$ cat src/rtl/mem_access_unit_pkg.sv
// ----------------------------------------------------------------------------
// mem_access_unit_pkg: shared size codes, FSM encodings and IO window base. Rev 1.0
// ----------------------------------------------------------------------------
`default_nettype none

package mem_access_unit_pkg;

  localparam logic [1:0] SZ_BYTE = 2'b00;
  localparam logic [1:0] SZ_HALF = 2'b01;
  localparam logic [1:0] SZ_WORD = 2'b10;

  localparam logic [31:0] DEF_IO_BASE = 32'hFFFF_FC00;

  typedef enum logic [1:0] {
    ST_IDLE   = 2'd0,
    ST_MEM_RD = 2'd1,
    ST_IO_ACC = 2'd2,
    ST_DONE   = 2'd3
  } state_t;

  // Size code 2'b11 behaves exactly like a word access.
  function automatic logic [1:0] norm_size(input logic [1:0] size);
    logic [1:0] res;
    res = (size == 2'b11) ? SZ_WORD : size;
    return res;
  endfunction

  function automatic logic is_misaligned(input logic [1:0] size, input logic [1:0] low);
    logic res;
    case (size)
      SZ_HALF: res = low[0];
      SZ_WORD: res = |low;
      default: res = 1'b0;
    endcase
    return res;
  endfunction

endpackage

`default_nettype wire

$ cat src/rtl/mem_access_unit_load_extend.sv
// ----------------------------------------------------------------------------
// mem_access_unit_load_extend: lane shift plus sign/zero extension of a read word. Rev 1.0
// ----------------------------------------------------------------------------
`default_nettype none

module mem_access_unit_load_extend
  import mem_access_unit_pkg::*;
(
  input  logic [31:0] word,
  input  logic [1:0]  offset,
  input  logic [1:0]  size,
  input  logic        is_unsigned,
  output logic [31:0] data
);

  logic [31:0] shifted;

  always_comb begin
    shifted = word >> {offset, 3'b000};
    case (size)
      SZ_BYTE: data = {{24{~is_unsigned & shifted[7]}}, shifted[7:0]};
      SZ_HALF: data = {{16{~is_unsigned & shifted[15]}}, shifted[15:0]};
      default: data = shifted;
    endcase
  end

endmodule

`default_nettype wire

$ cat src/rtl/mem_access_unit.sv
// ----------------------------------------------------------------------------
// mem_access_unit: MEM-stage load/store engine for data RAM and the IO window. Rev 1.0
// ----------------------------------------------------------------------------
`default_nettype none

module mem_access_unit
  import mem_access_unit_pkg::*;
#(
  parameter int unsigned MEM_LATENCY = 2,
  parameter logic [31:0] IO_BASE     = DEF_IO_BASE,
  parameter int unsigned IO_TIMEOUT  = 15,
  parameter int unsigned DADDR_W     = 14
) (
  input  logic               clock,
  input  logic               reset,
  input  logic               req_read,
  input  logic               req_write,
  input  logic [1:0]         req_size,
  input  logic               req_unsigned,
  input  logic [31:0]        req_addr,
  input  logic [31:0]        req_wdata,
  output logic               stall_out,
  output logic [31:0]        rdata_out,
  output logic               is_io_out,
  output logic               addr_exc_out,
  output logic               dmem_en,
  output logic [3:0]         dmem_we,
  output logic [DADDR_W-1:0] dmem_addr,
  output logic [31:0]        dmem_wdata,
  input  logic [31:0]        dmem_rdata,
  output logic               io_rd,
  output logic               io_wr,
  output logic [9:0]         io_addr,
  output logic [31:0]        io_wdata,
  input  logic [31:0]        io_rdata,
  input  logic               io_ready
);

  localparam int unsigned CNT_MAX = (MEM_LATENCY > IO_TIMEOUT) ? MEM_LATENCY : IO_TIMEOUT;
  localparam int          CNT_W   = $clog2(CNT_MAX + 1);

  state_t             state, next_state;
  logic [CNT_W-1:0]   cnt;
  logic [9:0]         lat_addr;
  logic [31:0]        lat_wdata;
  logic [1:0]         lat_size;
  logic               lat_unsigned;
  logic               lat_write;
  logic [31:0]        rdata_q;
  logic               is_io_q;

  logic [1:0]  size_n;
  logic        accept, misal, exc, ok, to_io;
  logic        ram_rd, ram_wr, io_start;
  logic        mem_last, io_done;
  logic [31:0] ext_word, ext_data;
  logic [1:0]  ext_off;

  always_comb begin
    size_n   = norm_size(req_size);
    to_io    = (req_addr >= IO_BASE);
    misal    = is_misaligned(size_n, req_addr[1:0]);
    accept   = (state == ST_IDLE) && (req_read || req_write) && !reset;
    exc      = accept && misal;
    ok       = accept && !misal;
    ram_rd   = ok && !to_io && req_read;
    ram_wr   = ok && !to_io && !req_read;
    io_start = ok && to_io;
    mem_last = (cnt == CNT_W'(MEM_LATENCY));
    io_done  = io_ready || (cnt == CNT_W'(IO_TIMEOUT));
  end

  // IO data is right-aligned on its bus, so only RAM words need a lane shift.
  always_comb begin
    ext_word = (state == ST_IO_ACC) ? io_rdata : dmem_rdata;
    ext_off  = (state == ST_IO_ACC) ? 2'b00 : lat_addr[1:0];
  end

  mem_access_unit_load_extend u_load_extend (
    .word        (ext_word),
    .offset      (ext_off),
    .size        (lat_size),
    .is_unsigned (lat_unsigned),
    .data        (ext_data)
  );

  always_ff @(posedge clock) begin
    if (reset) state <= ST_IDLE;
    else       state <= next_state;
  end

  always_comb begin
    next_state = state;
    case (state)
      ST_IDLE: begin
        if (ram_rd)        next_state = ST_MEM_RD;
        else if (io_start) next_state = ST_IO_ACC;
      end
      ST_MEM_RD: if (mem_last) next_state = ST_DONE;
      ST_IO_ACC: if (io_done)  next_state = ST_DONE;
      default:   next_state = ST_IDLE;
    endcase
  end

  always_ff @(posedge clock) begin
    if (reset) begin
      cnt          <= '0;
      lat_addr     <= '0;
      lat_wdata    <= '0;
      lat_size     <= '0;
      lat_unsigned <= 1'b0;
      lat_write    <= 1'b0;
      rdata_q      <= '0;
      is_io_q      <= 1'b0;
    end else begin
      if (ram_rd || io_start) begin
        cnt          <= CNT_W'(1);
        lat_addr     <= req_addr[9:0];
        lat_wdata    <= req_wdata;
        lat_size     <= size_n;
        lat_unsigned <= req_unsigned;
        lat_write    <= !req_read;
      end else if (((state == ST_MEM_RD) || (state == ST_IO_ACC)) && (cnt != CNT_W'(CNT_MAX))) begin
        cnt <= cnt + CNT_W'(1);
      end
      if ((state == ST_MEM_RD) && mem_last) begin
        rdata_q <= ext_data;
        is_io_q <= 1'b0;
      end
      // A read that times out returns zero instead of whatever sits on the bus.
      if ((state == ST_IO_ACC) && io_done) begin
        is_io_q <= 1'b1;
        if (!lat_write) rdata_q <= io_ready ? ext_data : 32'h0;
      end
    end
  end

  always_comb begin
    stall_out    = 1'b0;
    addr_exc_out = 1'b0;
    dmem_en      = 1'b0;
    dmem_we      = 4'b0000;
    dmem_addr    = '0;
    dmem_wdata   = 32'h0;
    io_rd        = 1'b0;
    io_wr        = 1'b0;
    io_addr      = 10'h0;
    io_wdata     = 32'h0;
    if (!reset) begin
      addr_exc_out = exc;
      stall_out    = ram_rd || io_start || (state == ST_MEM_RD) || (state == ST_IO_ACC);
      if (ram_rd || ram_wr) begin
        dmem_en   = 1'b1;
        dmem_addr = req_addr[DADDR_W+1:2];
      end
      if (ram_wr) begin
        case (size_n)
          SZ_BYTE: begin
            dmem_we    = 4'b0001 << req_addr[1:0];
            dmem_wdata = {4{req_wdata[7:0]}};
          end
          SZ_HALF: begin
            dmem_we    = req_addr[1] ? 4'b1100 : 4'b0011;
            dmem_wdata = {2{req_wdata[15:0]}};
          end
          default: begin
            dmem_we    = 4'b1111;
            dmem_wdata = req_wdata;
          end
        endcase
      end
      if (state == ST_IO_ACC) begin
        io_rd    = !lat_write;
        io_wr    = lat_write;
        io_addr  = lat_addr;
        io_wdata = lat_wdata;
      end
    end
  end

  assign rdata_out = rdata_q;
  assign is_io_out = is_io_q;

endmodule

`default_nettype wire

$ cat config.mk
export PLATFORM = ihp-sg13g2
export DESIGN_NAME = mem_access_unit
export DESIGN_NICKNAME = d
export VERILOG_FILES = /design/src/rtl/mem_access_unit_pkg.sv /design/src/rtl/mem_access_unit_load_extend.sv /design/src/rtl/mem_access_unit.sv
export SDC_FILE = /design/constraint.sdc
export NUM_CORES = 1
export LEC_CHECK = 0
export BUFFER_PORTS_ARGS = -buffer_cell sg13g2_buf_2
export CAP_MARGIN = 10
export CELL_PAD_IN_SITES_DETAIL_PLACEMENT = 1
export CELL_PAD_IN_SITES_GLOBAL_PLACEMENT = 2
export CORE_ASPECT_RATIO = 2
export CORE_MARGIN = 18
export CORE_UTILIZATION = 28
export CTS_CLUSTER_SIZE = 8
export DETAILED_ROUTE_END_ITERATION = 8
export MAX_ROUTING_LAYER = Metal4
export PLACE_DENSITY_LB_ADDON = 0.1
export SLEW_MARGIN = 20
export SYNTH_ARGS = -nofsm -noshare
export SYNTH_HDL_FRONTEND = slang
export SYNTH_SLANG_ARGS = --single-unit
$ cat constraint.sdc
create_clock -name clock -period 2.05 [get_ports clock]
set_input_delay 0.615 -clock clock [delete_from_list [all_inputs] [get_ports clock]]
set_output_delay 0.615 -clock clock [all_outputs]
set_load 0.02 [all_outputs]
==> results.json, run 1 <==
{
  "reg2reg_to": "rdata_out[4]",
  "cp_max_fo": 8,
  "drive_above_1_share_pct": 27.25,
  "antennaDiodeCount": 0,
  "grt_antenna_before_repair": 0,
  "layout_common_cells": "235 x buf_2, 174 x nand3_1, 146 x buf_1, 85 x dfrbpq_1, 85 x tiehi",
  "layout.nets": 1529,
  "clkSinkCount": 85,
  "cts_made_buffers": 17,
  "cp-start-kind": "input port",
  "syn_to_final_growth_pct": 46.16,
  "cts_tree": "done",
  "ys_ff_latch": 85,
  "start_util_pct": 28.51,
  "regArea_um2": 4164,
  "path_class": "input port to primary output",
  "rr_worst_depth": 9,
  "synth_warnings": 1,
  "seq_area_frac_synth_pct": 33.19,
  "grt_pass1_vias": 8554,
  "ys.flop_type": "dfrbpq_1",
  "grt_pass1_wl_um": 65280,
  "final_common_cell": "buf_2",
  "reg2reg_from": "state[1]",
  "ir_worst_vdd_mv": 3.697,
  "crit_end": "dmem_wdata[10]",
  "avgSynthCellArea_um2": 13.30,
  "max_freq_ghz": 0.4433,
  "worst_pin_slew_ns": 0.4650,
  "setup_viol": 52,
  "syn_area_um2": 12550,
  "p_leak_nw": 1605,
  "rsz0062_at_grt": "true",
  "drv_cap": 0,
  "startpoint": "req_addr[17]",
  "antenna_left": 0,
  "fin_ws_ns": -0.2057,
  "gp_congestion": 0.7245,
  "dieArea_um2": 62270,
  "via_per_inst": 5.792,
  "hpwl_um": 38010,
  "cp.required_ns": 1.43,
  "first_iter_violations": 373,
  "drc": 0,
  "instances_no_fill": 1402,
  "min_path_type": "register to register",
  "insertion_delay_ns": 0.23,
  "tap_cells": 0,
  "post-route-min-period_ns": 2.256,
  "finClkSkew_ns": 0.004827,
  "post-route-period-util_pct": 110.0,
  "r2r_slack_ns": 0.41,
  "ys_types": 33,
  "n_fill_cell": 3279,
  "synth_cells": 943,
  "cts-root-buf": "buf_16",
  "globalRouteTotalUtil_pct": 13.21,
  "cts_max_path_buffers": 2,
  "chipWidth_um": 185.7,
  "power.density_nw_per_um2": 271.4,
  "dr.pass1.iters": 5,
  "finalSetupTns_ns": -9.799,
  "pre_cts_ws_ns": -0.3541,
  "finalHoldViolCount": 0,
  "ioPinCount": 266,
  "clk_pin_slew_worst_paths_ns": 0.03,
  "routed_wl_um": 44890,
  "rows": 78,
  "maxSlewViolCount": 0,
  "fp.dieH_um": 335.4,
  "htreeDepth": 4,
  "slew_headroom_pct": 81.46,
  "drv_fanout": 1,
  "wl_per_cell_um": 32.02,
  "io_buffers": 265,
  "power_mw": 4.976,
  "grt_max_degree": 17,
  "multiInputGateArea_um2": 7263,
  "cp-end-kind": "primary output",
  "num_vias": 8120,
  "overflow": 0,
  "timing.hold.ws_ns": 0.2978,
  "arrival_ns": 1.64,
  "coreArea_um2": 44010,
  "place_inst": 1365,
  "ctsHoldBuffers": 0,
  "status": "finished with violations",
  "violations": "max-fanout violations, negative setup slack"
}
[sequential cells by signal (all words and copies together) (netlist names)]
register and flops:
lat_size 2, lat_unsigned 1, is_io_out 1, cnt 4, lat_write 1, state 2, lat_wdata 32, lat_addr 10
rdata_out 32
[metrics by stage]
stage	utilization, %	instance area (um2)
2_1_floorplan	-	13290
3_3_place_gp	37.33	16430
3_5_place_dp	37.33	16430
4_1_cts	41.45	18250
5_1_grt	41.66	18340
6_report	41.66	18340
[cells in the mapped netlist (25+ instances only)]
library cell | n | area share (%)
and2_1 | 83 | 6.0
nand4_1 | 49 | 4.3
buf_1 | 71 | 4.1
nand3_1 | 174 | 13
buf_2 | 30 | 2.2
dfrbpq_1 | 85 | 33
o21ai_1 | 25 | 1.8
a21oi_1 | 73 | 5.3
nand2_1 | 55 | 3.2
nor3_1 | 68 | 4.9
nor2_1 | 42 | 2.4
mux2_1 | 50 | 7.2
[kinds of logic after synthesis]
| group | count (synthesis) | share of synthesized area, % |
|---|---|---|
| xor gates and xnor gates | 1 | 0.1157 |
| muxes | 51 | 7.535 |
| buffers and inverters | 137 | 9.443 |
| DFF | 85 | 33.19 |
| and+or+nand+nor | 539 | 39.26 |
| AOI/OAI and AO/OA | 129 | 10.40 |
| other | 1 | 0.05785 |
[power breakdown]
part           switching (mW)  internal [mW]
clock                   0.591           1.21
combinational           0.449          0.348
sequential             0.0347           2.34
total                    1.07           3.90
[timing repair]
| item | in CTS | in global routing |
|---|---|---|
| resized for setup | 72 | 6 |
| setup endpoints to repair | 70 | 68 |
| pin swaps | 15 | 3 |
| setup buffers | 6 | 3 |
[worst min-delay path by stage]
stage,startpoint,endpoint,slack (ns),depth (start not counted)
final,rdata_out[6],rdata_out[6],0.30,2
after global routing,rdata_out[0],rdata_out[0],0.32,2
after CTS,rdata_out[6],rdata_out[6],0.30,2
after detailed placement,rdata_out[6],rdata_out[6],0.30,2
after global placement,rdata_out[0],rdata_out[0],0.29,2
after floorplan,lat_addr[2],lat_addr[2],0.30,2
[worst max-delay path, cell delays in order]
cell and delay (ns):
buf_2 0.05, nand4_1 0.13, buf_2 0.12, nor4_2 0.13
buf_2 0.12, a21oi_2 0.10, nand2_2 0.05, buf_8 0.11
buf_16 0.09, a21oi_2 0.04, buf_8 0.09
[cell type report]
type	count	share of cell area, %
inverters	19	0.5739
tie cells	85	3.364
clock buffers	17	4.205
clock inverters	11	0.3265
repair buffers	465	29.22
multi-input cells	720	39.61
flip-flops and latches	85	22.71
[per-layer routing]
metal / up-vias / global-route usage [%] / share of wire (%) / routed length [um]
Metal2: 3724 / 25.36 / 55 / 24920
Metal4: 0 / 1.115 / 4.7 / 2091
Metal1: 4237 / - / - / -
Metal3: 159 / 13.18 / 40 / 17890
Metal5: - / - / 0 / 0
No activity file was read; power rests on OpenSTA's default activity.
==> run 2, diff against run 1 <==
- CTS_BUF_LIST: default -> sg13g2_buf_16
- SETUP_SLACK_MARGIN: default -> 0.5
==> results.json, run 2 (synthesis gave the netlist of run 1 again) <==
{
  "first_iter_violations": 414,
  "power_mw": 5.147,
  "start_util_pct": 28.51,
  "path_class": "input port to primary output",
  "ioPinCount": 266,
  "fp.dieH_um": 335.4,
  "dieArea_um2": 62270,
  "clk_pin_slew_worst_paths_ns": 0.03,
  "drv_cap": 0,
  "r2r_slack_ns": 0.56,
  "p_leak_nw": 1538,
  "arrival_ns": 1.83,
  "cp-start-kind": "input port",
  "grt_max_degree": 17,
  "ir_worst_vdd_mv": 12.27,
  "cts_made_buffers": 17,
  "hpwl_um": 37910,
  "intPower_mw": 4.043,
  "slew_headroom_pct": 87.12,
  "power.density_nw_per_um2": 249.3,
  "place_inst": 1358,
  "dr.pass1.iters": 4,
  "instances_no_fill": 1439,
  "overflow": 0,
  "drc": 0,
  "htreeDepth": 4,
  "grt_pass1_vias": 8787,
  "min_to": "rdata_out[6]",
  "rsz0062_at_grt": "true",
  "cp_max_fo": 7,
  "cts_tree": "done",
  "rows": 78,
  "min_path_type": "register to register",
  "finalHoldViolCount": 0,
  "syn_to_final_growth_pct": 64.53,
  "crit_family": "buffers and inverters",
  "gp_congestion": 0.6845,
  "p_seq_share_pct": 46.2,
  "via_per_inst": 5.860,
  "cp-end-kind": "primary output",
  "maxSlewViolCount": 0,
  "max_freq_ghz": 0.4086,
  "cp_cell_sequence": "buf_16, o21ai_1, buf_1, nand4_1, a21oi_2, nand2_2, buf_8, buf_16, nor2_2, buf_8",
  "p_sw_share_pct": 21.41,
  "cp.required_ns": 1.43,
  "hp-start": "rdata_out[6]",
  "grt_pass1_wl_um": 66540,
  "violations": "max-fanout violations, negative setup slack",
  "p_comb_share_pct": 18.9,
  "cts_max_path_buffers": 2,
  "reg2reg_from": "lat_addr[1]",
  "insertion_delay_ns": 0.23,
  "finalSetupTns_ns": -29.12,
  "clkPwrFrac_pct": 34.9,
  "worst_pin_slew_ns": 0.3229,
  "max_stage_delay_ns": 0.19,
  "clkSinkCount": 85,
  "cts-root-buf": "buf_16",
  "io_buffers": 265,
  "routed_wl_um": 46760,
  "status": "finished with violations",
  "final_common_cell": "buf_2",
  "drv_fanout": 1,
  "globalRouteTotalUtil_pct": 13.40,
  "post-route-period-util_pct": 119.4,
  "finClkSkew_ns": 0.01086,
  "hold_depth": 2,
  "wl_per_cell_um": 32.50,
  "fin_ws_ns": -0.3975,
  "fin_util_pct": 46.90,
  "worst-path-buf-inv": 5,
  "grt_antenna_before_repair": 0,
  "tap_cells": 0,
  "reg2reg_to": "rdata_out[14]",
  "slowest_stage": "o21ai_1",
  "drive_above_1_share_pct": 35.16,
  "num_vias": 8433,
  "antennaDiodeCount": 0,
  "setup_viol": 100,
  "p_sw_mw": 1.102,
  "post-route-min-period_ns": 2.447,
  "chipWidth_um": 185.7,
  "rr_worst_depth": 7,
  "layout_common_cells": "206 x buf_2, 174 x nand3_1, 133 x buf_8, 128 x buf_1, 85 x tiehi",
  "antenna_left": 0,
  "layout.nets": 1566,
  "coreArea_um2": 44010
}
## run 2: routing by layer
layer	GRT usage (%)	wire [um]
Metal2	25.46	26450
Metal3	13.65	18380
Metal4	1.031	1930
Metal5	-	0
## run 2: final cells by class
type                            count  area [um2]
Inverter                           19       108.9
Clock buffer                       17       771.1
Timing Repair Buffer              502        7461
Tie cell                           85       616.9
Multi-Input combinational cell    720        7455
Fill cell                        3087       23370
Clock inverter                     11       59.88
Sequential cell                    85        4169
## run 2: power groups by stage
stage / logic [mW] / registers (mW) / clock network, mW
after CTS: 0.874 / 2.38 / 1.84
after global placement: 0.713 / 2.39 / 0
after detailed placement: 0.718 / 2.40 / 0
after global routing: 1.05 / 2.38 / 1.91
final: 0.973 / 2.38 / 1.80
after floorplan: 0.397 / 2.38 / 0
## run 2: worst min-delay path, stage by stage (launching register included)
cell and delay, ns:
dfrbpq_1 0.17, inv_1 0.03, a221oi_1 0.06
## run 2: how the worst max path moves through the flow
stage,from,endpoint,slack [ns],cells after the start
finish,req_addr[0],dmem_wdata[31],-0.40,10
global route,req_addr[0],dmem_wdata[31],-0.50,10
floorplan,req_addr[0],dmem_wdata[14],-0.04,9
global placement,req_addr[10],dmem_addr[1],-0.26,9
CTS,req_addr[12],dmem_addr[3],-0.25,9
detailed placement,req_addr[10],dmem_addr[3],-0.28,9
## run 2: repair_timing
| item | 4_1_cts | 5_1_grt |
|---|---|---|
| endpoints found under the setup margin | 175 | 168 |
| pin swaps | 53 | 35 |
| resized for setup | 194 | 76 |
| hold buffers | 0 | 0 |
| setup buffers | 27 | 26 |
| gates cloned | 0 | 0 |
## run 2: per-stage QoR
step,hold slack [ns],area (um2),setup WS [ns]
final,0.2933,20640,-0.3975
after global routing,0.3125,20640,-0.5002
after CTS,0.2989,19640,-0.2548
after detailed placement,0.2906,16500,-0.2842
after global placement,0.2846,16500,-0.2613
after floorplan,0.3037,13580,-0.03691
